**src/rtl/uart_pkg.sv**
```systemverilog
// Shared definitions for the UART transmit path: FSM encoding, LCR field
// offsets, word-length encodings and the framing parity helper.
package uart_pkg;

  localparam int OVERSAMPLE_DEFAULT = 16;

  localparam int LCR_WLS_LSB = 0;
  localparam int LCR_STB     = 2;
  localparam int LCR_PEN     = 3;
  localparam int LCR_EPS     = 4;
  localparam int LCR_STICK   = 5;
  localparam int LCR_BREAK   = 6;

  typedef enum logic [1:0] {
    WLS_5 = 2'b00,
    WLS_6 = 2'b01,
    WLS_7 = 2'b10,
    WLS_8 = 2'b11
  } wls_e;

  typedef enum logic [2:0] {
    ST_IDLE   = 3'd0,
    ST_START  = 3'd1,
    ST_DATA   = 3'd2,
    ST_PARITY = 3'd3,
    ST_STOP   = 3'd4
  } tx_state_e;

  function automatic logic [7:0] wls_mask(input logic [1:0] wls);
    case (wls)
      WLS_5:   return 8'h1F;
      WLS_6:   return 8'h3F;
      WLS_7:   return 8'h7F;
      default: return 8'hFF;
    endcase
  endfunction

  // Parity over the transmitted data bits only; stick mode forces ~EPS.
  function automatic logic tx_parity(input logic [7:0] data, input logic [1:0] wls,
                                     input logic eps, input logic stick);
    logic ones_odd;
    ones_odd = ^(data & wls_mask(wls));
    if (stick) begin
      return ~eps;
    end else if (eps) begin
      return ones_odd;
    end else begin
      return ~ones_odd;
    end
  endfunction

endpackage

```
**src/rtl/uart_tx_fifo.sv**
```systemverilog
// Synchronous FIFO feeding the transmit shifter; used only when UART_TX_FIFO_EN
// is defined. DEPTH must be a power of two.
module uart_tx_fifo #(
  parameter int DEPTH = 16,
  parameter int WIDTH = 8
) (
  input  logic             clk_i,
  input  logic             rst_i,
  input  logic             wr_i,
  input  logic [WIDTH-1:0] wr_data_i,
  input  logic             rd_i,
  output logic             full_o,
  output logic             empty_o,
  output logic [WIDTH-1:0] rd_data_o
);

  localparam int AW = $clog2(DEPTH);

  logic [WIDTH-1:0] mem_q [DEPTH];
  logic [AW:0]      wr_ptr_q;
  logic [AW:0]      rd_ptr_q;
  logic             push_s;
  logic             pop_s;

  // Extra pointer bit distinguishes full from empty when the indices match.
  assign empty_o   = (wr_ptr_q == rd_ptr_q);
  assign full_o    = (wr_ptr_q[AW] != rd_ptr_q[AW]) && (wr_ptr_q[AW-1:0] == rd_ptr_q[AW-1:0]);
  assign push_s    = wr_i && !full_o;
  assign pop_s     = rd_i && !empty_o;
  assign rd_data_o = mem_q[rd_ptr_q[AW-1:0]];

  // Storage array
  always_ff @(posedge clk_i) begin
    if (push_s) begin
      mem_q[wr_ptr_q[AW-1:0]] <= wr_data_i;
    end
  end

  // Read/write pointers
  always_ff @(posedge clk_i) begin
    if (rst_i) begin
      wr_ptr_q <= '0;
      rd_ptr_q <= '0;
    end else begin
      if (push_s) begin
        wr_ptr_q <= wr_ptr_q + 1'b1;
      end
      if (pop_s) begin
        rd_ptr_q <= rd_ptr_q + 1'b1;
      end
    end
  end

endmodule

```
**src/rtl/uart_transmitter.sv**
```systemverilog
// UART transmit path: THR (or a TX FIFO when UART_TX_FIFO_EN is defined) feeding a
// framing FSM and shifter that drive a registered TXD from a 16x baud strobe.
module uart_transmitter
  import uart_pkg::*;
#(
`ifdef UART_TX_FIFO_EN
  parameter int FIFO_DEPTH = 16,
`endif
  parameter int OVERSAMPLE = OVERSAMPLE_DEFAULT
) (
  input  logic       BCLK,
  input  logic       RST,
  input  logic       baud_tick,
  input  logic       thr_wr,
  input  logic [7:0] thr_data,
  input  logic [6:0] lcr,
  output logic       txd,
  output logic       thr_empty,
  output logic       tsr_empty
);

  localparam int TICK_W = $clog2(2 * OVERSAMPLE);
  localparam logic [TICK_W-1:0] BIT_LAST     = TICK_W'(OVERSAMPLE - 1);
  localparam logic [TICK_W-1:0] STOP_LAST_15 = TICK_W'(OVERSAMPLE + OVERSAMPLE / 2 - 1);
  localparam logic [TICK_W-1:0] STOP_LAST_2  = TICK_W'(2 * OVERSAMPLE - 1);

  tx_state_e         state_q, state_d;
  logic [TICK_W-1:0] tick_q, tick_d, tick_last_s;
  logic [2:0]        bit_q, bit_d, bit_last_s;
  logic [7:0]        shift_q, shift_d;
  logic [3:0]        cfg_q, cfg_d;
  logic              par_q, par_d;
  logic              txd_q, txd_d;
  logic              line_s;
  logic              load_s;
  logic              bit_end_s;
  logic              src_empty_s;
  logic [7:0]        src_data_s;

  // Cfg holds WLS/STB/PEN for the frame in flight; parity is resolved at load.
  assign bit_last_s = 3'd4 + {1'b0, cfg_q[LCR_WLS_LSB +: 2]};
  assign bit_end_s  = baud_tick && (tick_q == tick_last_s);

  // Length of the current bit in ticks (stop may be 1, 1.5 or 2 bit times)
  always_comb begin
    tick_last_s = BIT_LAST;
    if (state_q == ST_STOP && cfg_q[LCR_STB]) begin
      if (cfg_q[LCR_WLS_LSB +: 2] == WLS_5) begin
        tick_last_s = STOP_LAST_15;
      end else begin
        tick_last_s = STOP_LAST_2;
      end
    end else begin
      tick_last_s = BIT_LAST;
    end
  end

  // Framing FSM next state, counters, shifter and TXD value
  always_comb begin
    state_d = state_q;
    tick_d  = tick_q;
    bit_d   = bit_q;
    shift_d = shift_q;
    cfg_d   = cfg_q;
    par_d   = par_q;
    load_s  = 1'b0;
    line_s  = 1'b1;

    if (state_q != ST_IDLE && baud_tick) begin
      if (bit_end_s) begin
        tick_d = '0;
      end else begin
        tick_d = tick_q + 1'b1;
      end
    end else begin
      tick_d = tick_q;
    end

    case (state_q)
      ST_IDLE: begin
        if (!src_empty_s) begin
          load_s = 1'b1;
        end else begin
          load_s = 1'b0;
        end
      end
      ST_START: begin
        if (bit_end_s) begin
          state_d = ST_DATA;
        end else begin
          state_d = ST_START;
        end
      end
      ST_DATA: begin
        if (bit_end_s) begin
          shift_d = {1'b0, shift_q[7:1]};
          if (bit_q == bit_last_s) begin
            bit_d   = 3'd0;
            state_d = cfg_q[LCR_PEN] ? ST_PARITY : ST_STOP;
          end else begin
            bit_d = bit_q + 3'd1;
          end
        end else begin
          state_d = ST_DATA;
        end
      end
      ST_PARITY: begin
        if (bit_end_s) begin
          state_d = ST_STOP;
        end else begin
          state_d = ST_PARITY;
        end
      end
      ST_STOP: begin
        if (bit_end_s) begin
          if (!src_empty_s) begin
            load_s = 1'b1;
          end else begin
            state_d = ST_IDLE;
          end
        end else begin
          state_d = ST_STOP;
        end
      end
      default: begin
        state_d = ST_IDLE;
      end
    endcase

    // A load restarts the tick count, so a coincident tick is not counted.
    if (load_s) begin
      state_d = ST_START;
      tick_d  = '0;
      bit_d   = 3'd0;
      shift_d = src_data_s;
      cfg_d   = lcr[3:0];
      par_d   = tx_parity(src_data_s, lcr[LCR_WLS_LSB +: 2], lcr[LCR_EPS], lcr[LCR_STICK]);
    end else begin
      cfg_d = cfg_q;
    end

    case (state_d)
      ST_IDLE:   line_s = 1'b1;
      ST_START:  line_s = 1'b0;
      ST_DATA:   line_s = shift_d[0];
      ST_PARITY: line_s = par_d;
      ST_STOP:   line_s = 1'b1;
      default:   line_s = 1'b1;
    endcase

    txd_d = lcr[LCR_BREAK] ? 1'b0 : line_s;
  end

  // Framing state registers
  always_ff @(posedge BCLK) begin
    if (RST) begin
      state_q <= ST_IDLE;
      tick_q  <= '0;
      bit_q   <= 3'd0;
      shift_q <= 8'h00;
      cfg_q   <= 4'h0;
      par_q   <= 1'b0;
      txd_q   <= 1'b1;
    end else begin
      state_q <= state_d;
      tick_q  <= tick_d;
      bit_q   <= bit_d;
      shift_q <= shift_d;
      cfg_q   <= cfg_d;
      par_q   <= par_d;
      txd_q   <= txd_d;
    end
  end

`ifdef UART_TX_FIFO_EN
  logic fifo_full_s;

  uart_tx_fifo #(
    .DEPTH (FIFO_DEPTH),
    .WIDTH (8)
  ) u_tx_fifo (
    .clk_i     (BCLK),
    .rst_i     (RST),
    .wr_i      (thr_wr && !fifo_full_s),
    .wr_data_i (thr_data),
    .rd_i      (load_s),
    .full_o    (fifo_full_s),
    .empty_o   (src_empty_s),
    .rd_data_o (src_data_s)
  );
`else
  logic [7:0] thr_q, thr_d;
  logic       thr_empty_q, thr_empty_d;

  // Single holding register; a write always wins and overwrites a pending byte
  always_comb begin
    thr_d       = thr_q;
    thr_empty_d = thr_empty_q;
    if (thr_wr) begin
      thr_d       = thr_data;
      thr_empty_d = 1'b0;
    end else if (load_s) begin
      thr_empty_d = 1'b1;
    end else begin
      thr_empty_d = thr_empty_q;
    end
  end

  // Holding register state
  always_ff @(posedge BCLK) begin
    if (RST) begin
      thr_q       <= 8'h00;
      thr_empty_q <= 1'b1;
    end else begin
      thr_q       <= thr_d;
      thr_empty_q <= thr_empty_d;
    end
  end

  assign src_empty_s = thr_empty_q;
  assign src_data_s  = thr_q;
`endif

  assign txd       = txd_q;
  assign thr_empty = src_empty_s;
  assign tsr_empty = src_empty_s && (state_q == ST_IDLE);

endmodule

```
**config.mk**
```make
export PLATFORM = asap7
export DESIGN_NAME = uart_transmitter
export DESIGN_NICKNAME = d
export VERILOG_FILES = /design/src/rtl/uart_pkg.sv /design/src/rtl/uart_tx_fifo.sv /design/src/rtl/uart_transmitter.sv
export SDC_FILE = /design/constraint.sdc
export NUM_CORES = 1
export LEC_CHECK = 0
export ABC_AREA = 0
export BUFFER_PORTS_ARGS = -buffer_cell BUFx2_ASAP7_75t_R
export CORE_ASPECT_RATIO = 1.75
export CORE_MARGIN = 0.5
export CORE_UTILIZATION = 43
export CORNER = TC
export CTS_CLUSTER_SIZE = 8
export DETAILED_ROUTE_END_ITERATION = 16
export PLACE_DENSITY = 0.75
export SYNTH_ARGS = -nofsm -noshare
export SYNTH_HDL_FRONTEND = slang
export SYNTH_SLANG_ARGS = --single-unit
export TNS_END_PERCENT = 5
```
**constraint.sdc**
```tcl
# times in ps, capacitances in fF
create_clock -name BCLK -period 341 [get_ports BCLK]
set_input_delay 68.2 -clock BCLK [delete_from_list [all_inputs] [get_ports BCLK]]
set_output_delay 68.2 -clock BCLK [all_outputs]
set_load 0.5 [all_outputs]
```
=== Word-level counts from Yosys, hierarchy flattened ===
Index checks and enable logic that the tools add are counted.

* Flip-flop bits (word level): 34
* Input port bits: 19
* Output and inout port bits: 3
* Word-level logic and storage cells: 70

* $add $sub $neg: 3
* Eq/ne operators: 11
* Multiplexer cells: 28
* Bitwise operators: 3
* Reductions and logical operators: 15

{| class="wikitable"
|+ Operators by type and width
! kind !! count
|-
| $mux 8 || 4
|-
| $mux 3 || 8
|-
| $pmux 8 s3 || 1
|-
| $pmux 3 s5 || 1
|-
| $eq 3x2->1 const B || 4
|-
| $mux 5 || 2
|-
| $and 8x8->8 || 1
|-
| $mux 1 || 8
|-
| $reduce_xor 8->1 || 1
|-
| $eq 3x1->1 const B || 2
|-
| $reduce_bool 2->1 || 3
|-
| $add 5x1->5 const B || 1
|-
| $eq 5x5->1 || 1
|-
| $logic_and 1x1->1 || 4
|-
| $logic_not 2->1 || 2
|-
| $mux 4 || 1
|-
| $reduce_and 2->1 || 2
|-
| $add 3x1->3 const B || 1
|-
| $add 3x2->3 const A || 1
|-
| $eq 3x3->1 || 1
|-
| $eq 3x3->1 const B || 1
|-
| $logic_not 3->1 || 1
|-
| $pmux 1 s3 || 1
|-
| $reduce_bool 3->1 || 1
|-
| other kinds (6) || 7
|}

=== Logic depth before layout (Yosys ltp) ===
Gate-level depths: netlist of run 1.

* Depth after elaboration: 16
* Depth in mapped cells: 9
* Gate-level depth less buffers: 7

=== Worst setup path before layout of run 1 ===
OpenSTA, ideal clock, no wires.

* Path type: flip-flop to flip-flop
* Start: register state_q[0]
* End: register txd_q, in the netlist txd
* Setup time: 20.3 ps
* Arrival: 293.7 ps
* Required time: 320.7 ps
* Setup slack: 27.0 ps
* Cell stages (with the launch flop): 9
* Buffers on the path: 1
* Clock period less this slack: 314.0 ps
* Cells stage by stage: DFFHQNx1 -> INVx2 -> OR5x1 -> OA22x2 -> OR5x1 -> BUFx3 -> NAND2x1 -> AO21x1 -> AO221x2

* Longest elaborated chain between the ends: 11
* Elaborated cells on any way between the ends: 28
* Classes of those cells: 8 x eq/ne; 17 x mux; 3 x reduce/logical

{| class="wikitable"
|+ RTL lines
! element !! line !! source
|-
| from (decl) || uart_transmitter.sv:27 || <nowiki>tx_state_e state_q, state_d;</nowiki>
|-
| from (signal assigned) || uart_transmitter.sv:165 || <nowiki>state_q <= state_d;</nowiki>
|-
| $eq 3x3->1 || uart_transmitter.sv:47, uart_transmitter.sv:79 ||
|-
| $logic_and 1x1->1 || uart_transmitter.sv:47 || <nowiki>if (state_q == ST_STOP && cfg_q[LCR_STB]) begin</nowiki>
|-
| $mux 5 || uart_transmitter.sv:47 ||
|-
| $eq 5x5->1 || uart_transmitter.sv:42 || <nowiki>assign bit_end_s = baud_tick && (tick_q == tick_last_s);</nowiki>
|-
| $logic_and 1x1->1 || uart_transmitter.sv:42 ||
|-
| $mux 3, or another cell as far along || uart_transmitter.sv:115 || <nowiki>if (bit_end_s) begin</nowiki>
|-
| $pmux 3 s5 / $pmux 1 s2 (equally long branches) || uart_transmitter.sv:79 || <nowiki>case (state_q)</nowiki>
|-
| $mux 3 || uart_transmitter.sv:131 || <nowiki>if (load_s) begin</nowiki>
|-
| $eq 3x2->1 / $eq 3x1->1 (equally long branches) || uart_transmitter.sv:142 || <nowiki>case (state_d)</nowiki>
|-
| $pmux 1 s3 (*) || uart_transmitter.sv:142 ||
|-
| $mux 1 (*) || uart_transmitter.sv:151 || <nowiki>txd_d = lcr[LCR_BREAK] ? 1'b0 : line_s;</nowiki>
|-
| to (signal assigned) || uart_transmitter.sv:171 || <nowiki>txd_q <= txd_d;</nowiki>
|-
| to (decl) || uart_transmitter.sv:33 || <nowiki>logic txd_q, txd_d;</nowiki>
|}

Every way passes the cells marked *; elsewhere a longest branch is shown, timed or not. The select of a mux whose other input is x is not followed.
A chain may end at the register's enable or synchronous reset.

=== Worst setup path in the final report of run 1 ===
* Start: register state_q[1]
* End: register shift_q[0]

* Longest elaborated chain between the ends: 8
* Elaborated cells on any way between the ends: 12
* Classes of those cells: 3 x eq/ne; 6 x mux; 3 x reduce/logical

{| class="wikitable"
|+ RTL lines
! element !! line !! source
|-
| $eq 3x3->1 || uart_transmitter.sv:47, uart_transmitter.sv:79 ||
|-
| $logic_and 1x1->1 || uart_transmitter.sv:47 ||
|-
| $mux 5 || uart_transmitter.sv:47 ||
|-
| $eq 5x5->1 || uart_transmitter.sv:42 ||
|-
| $logic_and 1x1->1 || uart_transmitter.sv:42 ||
|-
| $mux 1 / $mux 8 (equally long branches) || uart_transmitter.sv:115, uart_transmitter.sv:95 ||
|-
| $pmux 1 s2 / $mux 8 (equally long branches) || uart_transmitter.sv:79 ||
|-
| $mux 8 (*) || uart_transmitter.sv:131 ||
|-
| to (signal assigned) || uart_transmitter.sv:168 || <nowiki>shift_q <= shift_d;</nowiki>
|-
| to (decl) || uart_transmitter.sv:30 || <nowiki>logic [7:0] shift_q, shift_d;</nowiki>
|}

Marked as above.

==> impl_results.md, run 1 <==
* Synthesized area at 26.5 sq um
* Final Cycle Share at 96.6%
* Final instance area at 31.5 sq um
* Seq cells post-synth at 34
* Synth top area share at 37.4%
* CTS tree: built
* DRT Pass-1 Iters at 2
* Largest cells by area after synthesis: DFFHQNx1, NAND2x1, OA211x2, AND3x1, OA22x2
* Worst-margin pin slew at 127 ps
* Status: completed
* Clock Root Buffer: BUFx2
* Clock Sinks at 34
* CTS Buf Count at 5
* WHS at 30.2 ps
* Sw power at 0.0000692 W
* Skew final at 5.09 ps
* VDD IR max at 0.00652 V
* Die height at 11.4 microns
* WL final at 453 microns
* Detailed-route DRC error count at 0
* Global-route wire length before repair at 750 microns
* Final slew viol count at 0
* Max cap viols at 0
* Post-synth top area cell: DFFHQNx1
* RSZ-0062 raised after global routing: false
* F_max at 3040 MHz
* Mapped Cells at 204
* Setup tns final at 0 ps
* Crit start category: register
* Gr ovfl total at 0
* Leakage at 27.0 nW
* Clock latency on the worst-skew pair at 54 ps
* Post-synthesis area per instance at 0.130 sq um
* CTS H-tree depth at 2
* CP required at 387 ps
* Most frequent cells after synthesis: DFFHQNx1, NAND2x1, INVx1, OA211x2, AND3x1
* Critical path class: reg2reg
* Detail Route Antenna Nets at 0
* # setup viols final at 0
* Post-route insts no fill at 309
* Initial drt markers at 45
* Buffers on Ports at 21
* Chip width at 6.94 microns
* Most common cell in the netlist: DFFHQNx1
* Sequential share of the synthesized area at 37.4%
* Number of global-route vias before repair at 1824
* Crit path max fanout at 9
* Pin count of the biggest net entering global routing at 18
* Initial core utilization at 43.9%
* Worst-case clock buffer depth at 2
* # diodes at 0
* Nets at 251
* Top_reg_cell synth: DFFHQNx1
* YS warnings at 1
* Flop2flop setup slack at 12 ps
* Power Density at 8900 mW/mm^2
* Vias/cell at 5.84
* Drt wl/cell at 1.47 microns
* Slew HR at 60.2%
* P_int at 0.000211 W
* Cell Rows at 38
* I/O pin cnt at 22
* FFs w/ async S/R, synth at 0%
* Die area at 79.0 sq um
* Crit. End Element: register
* Via count at 1805
* Placed cell area at 30.4 sq um
* Hold Path Class: in2reg
* Reg power frac at 46.1%
* Switching Share at 24.7%
* Post-DP HPWL at 358 microns
* CTS clock-pin slew for the worst setup and hold paths at 35 ps
* Area growth from synthesis to layout at 18.7%
* Fin crit period at 329 ps
* Core Area at 60.4 sq um
* Layout cell share with drive strength beyond 1 at 40.3%
* Total Routing Usage GR at 7.86%
* Clock Power Share at 37.4%
* Yosys cell types at 30
* GP Congestion at 0.499
* Placed insts at 301
* Worst EP arrival at 376 ps
* Syn_nets at 223
* Hold Vio Cnt, Final at 0
* Combinational Power Share at 16.4%
power by group through the flow:
stage	Clock (W)	Sequential (W)	Combinational [W]
finish	0.000105	0.000129	0.0000460
global route	0.000109	0.000130	0.0000482
CTS	0.000105	0.000129	0.0000461
detailed placement	0	0.000135	0.0000460
global placement	0	0.000134	0.0000457
floorplan	0	0.000134	0.0000359
worst max-delay path, stage by stage, from the launching register on:
cell      delay (ps)
DFFHQNx1          75
INVx2             12
OR5x1             54
OA22x2            37
OR5x2             73
NAND2x1           21
AND3x1            26
OA21x2            21
worst paths after layout:
kind,start,to,depth (start not counted)
min,thr_wr,thr_empty,3
min reg2reg,shift_q[6],shift_q[5],2
max reg2reg,state_q[1],shift_q[0],7
max,state_q[1],shift_q[0],7
metrics by stage:
| step | util [%] | setup slack [ps] | total power [W] |
|---|---|---|---|
| 3_3_place_gp | 50.3 | 9.53 | 0.000180 |
| 6_report | 52.1 | 11.6 | 0.000280 |
| 3_5_place_dp | 50.3 | 4.24 | 0.000181 |
| 2_1_floorplan | - | 27.0 | 0.000170 |
| 5_1_grt | 52.1 | 2.58 | 0.000287 |
| 4_1_cts | 52.1 | 5.97 | 0.000281 |
timing repair:
item / 4_1_cts / 5_1_grt
hold endpoints to repair: 0 / 0
resized for setup: 0 / 1
setup buffers: 0 / 0
endpoints found under the setup margin: 0 / 2
hold buffers: 0 / 0
cells by family (layout without fill, tap and decap cells):
logic type / Yosys count / count (layout) / synth area share [%]
and+or+nand+nor: 77 / 77 / 26.0
xor gates and xnor gates: 10 / 10 / 6.15
AOI/OAI and AO/OA: 55 / 55 / 24.3
DFF: 34 / 34 / 37.4
buffers and inverters: 28 / 57 / 6.15
layout by cell type, fill, tap and decap left out, drive strengths merged:
| cell | n |
|---|---|
| BUF | 38 |
| DFFHQN | 34 |
| NAND2 | 22 |
| INV | 19 |
| OA211 | 14 |
| AND3 | 12 |
| AND2 | 10 |
| OR3 | 10 |
| NOR2 | 8 |
| OA21 | 8 |
| AO21 | 8 |
| OA22 | 7 |
| AOI21 | 7 |
| OR2 | 5 |
| OAI21 | 5 |
| AND4 | 5 |
| XOR2 | 5 |
| XNOR2 | 5 |
| OR4 | 3 |
| OR5 | 2 |
| AO221 | 2 |
| OAI22 | 1 |
| AOI211 | 1 |
| AO22 | 1 |
| AO32 | 1 |
area by class of cell:
type	count	area [sq um]
clock buffers	8	1.12
fillers	333	28.9
repair buffers	30	2.38
well taps	76	2.22
inverters	19	0.860
flip-flops and latches	34	9.91
multi-input cells	142	15.0
routing by layer:
| metal | wire [microns] | vias to the layer above | track usage [%] |
|---|---|---|---|
| M7 | 0 | - | 0 |
| M4 | 15 | 17 | 2.10 |
| M2 | 155 | 981 | 12.8 |
| M3 | 267 | 42 | 19.1 |
| M5 | 14 | 0 | 3.79 |
| M6 | 0 | 0 | 0 |
| M1 | - | 765 | - |
registers in the layout, indices dropped and copies added, names as in the netlist:
name / flops
bit_q: 3
txd: 1
cfg_q: 4
tick_q: 5
state_q: 3
thr_empty: 1
par_q: 1
shift_q: 8
src_data_s: 8
No activity file was read; power rests on OpenSTA's default activity.
==> run 2: changes to the inputs <==
clock period = 385 ps   (was 341 ps; I/O delays follow)
==> impl_results.md, run 2 (synthesis results as in run 1) <==
* Area of the multi-input gates at 15.0 sq um
* Flop2flop setup slack at 44 ps
* Hold Path Class: in2reg
* Die height at 11.4 microns
* Pin count of the biggest net entering global routing at 17
* Initial core utilization at 43.9%
* Fin crit period at 341 ps
* Crit. End Element: register
* Final Cycle Share at 88.4%
* Buffers on Ports at 21
* Most frequent cells in the layout: DFFHQNx1, BUFx2, NAND2x1
* WL final at 444 microns
* Area growth from synthesis to layout at 14.3%
* Hold Vio Cnt, Final at 0
* Skew final at 4.79 ps
* Clock Sinks at 34
* VDD IR max at 0.00247 V
* Final instance area at 30.3 sq um
* CTS Buf Count at 5
* # setup viols final at 0
* Largest delay share family, worst path: simple AND/OR/NAND/NOR gates
* M4 wire length at 17 microns
* Setup tns final at 0 ps
* Crit start category: register
* Placed insts at 295
* Detail Route Antenna Nets at 0
* Max cap viols at 0
* Worst EP arrival at 381 ps
* GP Congestion at 0.510
* Leakage at 25.0 nW
* Slowest CP cell: DFFHQNx1
* Worst-margin pin slew at 126 ps
* Chip width at 6.94 microns
* Worst-case clock buffer depth at 2
* CTS H-tree depth at 2
* Detailed-route DRC error count at 0
* Critical path class: reg2reg
* Gr ovfl total at 0
* Via count at 1803
* Status: completed
* Drt wl/cell at 1.47 microns
* Power Density at 6770 mW/mm^2
* Commonest non-fill, non-tap cell in the layout: DFFHQNx1
* Clock Root Buffer: BUFx2
* Die area at 79.0 sq um
* Core Area at 60.4 sq um
* Number of global-route vias before repair at 1737
* CP Buf/Inv Count at 0
* Routed length on M3 at 263 microns
* Post-DP HPWL at 346 microns
* Clock latency on the worst-skew pair at 52 ps
* FF/Latch Area at 9.91 sq um
* RSZ-0062 raised after global routing: false
* Global-route wire length before repair at 734 microns
* # diodes at 0
* Layout Utilization at 50.2%
* CTS resizes at 0
* Crit path largest cell delay at 82 ps
* Final slew viol count at 0
* Hold buffer count at cts at 0
* F_max at 2940 MHz
* Vias/cell at 5.97
* CP required at 425 ps
* Slew HR at 60.6%
* I/O pin cnt at 22
* Layout cell share with drive strength beyond 1 at 38.1%
* Cell Rows at 38
* Placed cell area at 29.8 sq um
* Post-route insts no fill at 302
* Crit path max fanout at 9
* Fill count at 328
* Most frequent CP cell: OR5x1
* Post-CTS Setup Bufs at 0
* Total Routing Usage GR at 7.58%
* M2 Routed Length at 148 microns
* CTS tree: built
* Cell chain of the critical path: OR5x1, OA22x2, OR5x1, NAND2x1, AND3x1, OA21x2
* CTS clock-pin slew for the worst setup and hold paths at 30 ps
* Initial drt markers at 68
* Nets at 245
* DRT Pass-1 Iters at 2
-- run 2: metrics by stage --
stage / setup slack [ps] / total power [W] / hold slack [ps]
after floorplan: 71.0 / 0.000151 / 63.4
after global placement: 52.1 / 0.000158 / 64.8
after detailed placement: 46.1 / 0.000159 / 65.2
after CTS: 46.2 / 0.000207 / 42.1
after global routing: 32.5 / 0.000212 / 42.8
final: 44.5 / 0.000205 / 44.2
-- run 2: worst reg2reg max path: stages, from the launching register on --
cell      delay, ps
DFFHQNx1         82
OR5x1            60
OA22x2           37
OR5x1            76
NAND2x1          26
AND3x1           27
OA21x2           21
-- run 2: report_power, final --
group          internal, W  total (W)  switching [W]  leakage [nW]
combinational    0.0000216  0.0000388      0.0000172          16.9
clock            0.0000183  0.0000515      0.0000332         0.477
sequential        0.000110   0.000115     0.00000523          7.58
-- run 2: per-layer routing --
metal	global-route usage (%)	part of all wire, %	up-vias
M4	1.78	3.8	19
M1	-	-	751
M5	3.63	3.4	0
M6	0	0	0
M2	12.8	33	972
M3	18.2	59	61
M7	0	0	-
-- run 2: path summary, 6_finish.rpt --
path | startpoint | to | cells past startpoint
min reg2reg | shift_q[2] | shift_q[1] | 2
max | state_q[2] | shift_q[0] | 6
min | thr_wr | thr_empty | 3
max reg2reg | state_q[2] | shift_q[0] | 6
-- run 2: cell type report --
class | count | share of cell area [%]
multi-input cells | 142 | 49.4
inverters | 19 | 2.84
well taps | 76 | 7.30
clock buffers | 7 | 1.68
repair buffers | 24 | 6.10
flip-flops and latches | 34 | 32.7
==> run 3: changes to the inputs <==
CORE_MARGIN = 1   (was 0.5)
==> impl_results.md, run 3 (synthesis results as in run 1) <==
* Status: completed
* CTS resizes at 0
* Worst EP arrival at 380 ps
* Most frequent cells in the layout: DFFHQNx1, BUFx2, NAND2x1
* Hold Path Class: in2reg
* VDD IR max at 0.00289 V
* Final Cycle Share at 88.0%
* # setup viols final at 0
* Buffers on Ports at 21
* M4 wire length at 25 microns
* F_max at 2950 MHz
* Area of the multi-input gates at 15.0 sq um
* Area growth from synthesis to layout at 14.1%
* Number of global-route vias before repair at 1858
* Hold Vio Cnt, Final at 0
* Fin crit period at 339 ps
* Nets at 245
* Worst-case clock buffer depth at 2
* Worst Hold Depth at 3
* I/O pin cnt at 22
* Cell chain of the critical path: OR5x1, OA22x2, OR5x1, NAND2x1, AND3x1, OA21x2
* GP Congestion at 0.523
* Crit. End Element: register
* Routed length on M3 at 263 microns
* Global-route wire length before repair at 790 microns
* Reg power frac at 56.0%
* Setup tns final at 0 ps
* Via count at 1782
* WL final at 464 microns
* Leakage at 24.8 nW
* Core Area at 60.4 sq um
* Vias/cell at 5.90
* CP required at 426 ps
* Combinational Power Share at 18.7%
* Clock Power Share at 25.3%
* Pwr Total at 0.000206 W
* Die area at 98.4 sq um
* Post-CTS Setup Bufs at 0
* Clock Root Buffer: BUFx2
* Hold buffer count at cts at 0
* RSZ-0062 raised after global routing: false
* Layout Utilization at 50.1%
* Crit path largest cell delay at 83 ps
* Crit path max fanout at 9
* Switching Share at 27.3%
* Most frequent CP cell: OR5x1
* Sw power at 0.0000561 W
* Gr ovfl total at 0
* Chip width at 7.94 microns
* CTS H-tree depth at 2
* Max cap viols at 0
* CTS tree: built
* Fill count at 343
* Critical path class: reg2reg
* Slew HR at 61.2%
* Skew final at 5.31 ps
* FF/Latch Area at 9.91 sq um
* Detailed-route DRC error count at 0
* DRT Pass-1 Iters at 2
* Pin count of the biggest net entering global routing at 18
* Detail Route Antenna Nets at 0
* Clock Sinks at 34
* CTS clock-pin slew for the worst setup and hold paths at 32 ps
* Clock latency on the worst-skew pair at 53 ps
* # diodes at 0
* Layout cell share with drive strength beyond 1 at 38.1%
* Power Density at 6790 mW/mm^2
* Crit start category: register
* Commonest non-fill, non-tap cell in the layout: DFFHQNx1
* Cell Rows at 38
* P_int at 0.000150 W
* Post-DP HPWL at 371 microns
* Initial core utilization at 43.9%
* Worst r2r path cells at 6
* Drt wl/cell at 1.54 microns
* Die height at 12.4 microns
* Worst-margin pin slew at 124 ps
* Initial drt markers at 37
* M2 Routed Length at 150 microns
* Total Routing Usage GR at 6.49%
* Final slew viol count at 0
* CTS Buf Count at 5
* Slowest CP cell: DFFHQNx1
## run 3: cell types whose count changed in the layout (fill, tap and decap cells not counted)
cell,before,now
BUFx6f,1,0
BUFx3,2,3
## run 3: layout make-up
cell class | count | area share, %
Multi-Input combinational cell | 142 | 49.5
Inverter | 19 | 2.84
Sequential cell | 34 | 32.7
Tap cell | 76 | 7.32
Clock buffer | 7 | 1.69
Timing Repair Buffer | 24 | 5.92
## run 3: stage by stage
step	hold slack (ps)	worst slack [ps]	instances	cell area (sq um)
finish	43.9	46.3	302	30.3
global route	43.0	33.7	302	30.3
CTS	42.4	47.0	302	30.3
detailed placement	64.9	47.2	295	29.8
global placement	64.9	51.0	295	29.8
floorplan	63.4	71.0	204	26.5
## run 3: path summary, 6_finish.rpt
check,startpoint,to,slack (ps)
setup / recovery,state_q[2],shift_q[0],46
hold / removal,thr_wr,thr_empty,44
setup reg to reg,state_q[2],shift_q[0],46
hold reg to reg,shift_q[3],shift_q[2],65
## run 3: critical path, delay by kind of cell, from the launching register on
kind	cells	cell delay, ps
AND/OR/NAND/NOR	4	185
AO/OA/AOI/OAI	2	58
flip-flops	1	83
## run 3: per-layer routing
metal,vias to the layer above,part of all wire (%),GRT usage (%)
M7,-,0,0
M6,0,0,0
M5,0,5.2,3.39
M4,18,5.4,1.93
M3,66,57,14.9
M2,946,32,11.0
M1,752,-,-
## run 3: power groups by stage
stage	combinational (W)	clock [W]	sequential, W
4_1_cts	0.0000386	0.0000524	0.000115
2_1_floorplan	0.0000318	0	0.000119
3_5_place_dp	0.0000386	0	0.000120
5_1_grt	0.0000403	0.0000556	0.000116
3_3_place_gp	0.0000382	0	0.000120
6_report	0.0000385	0.0000520	0.000115
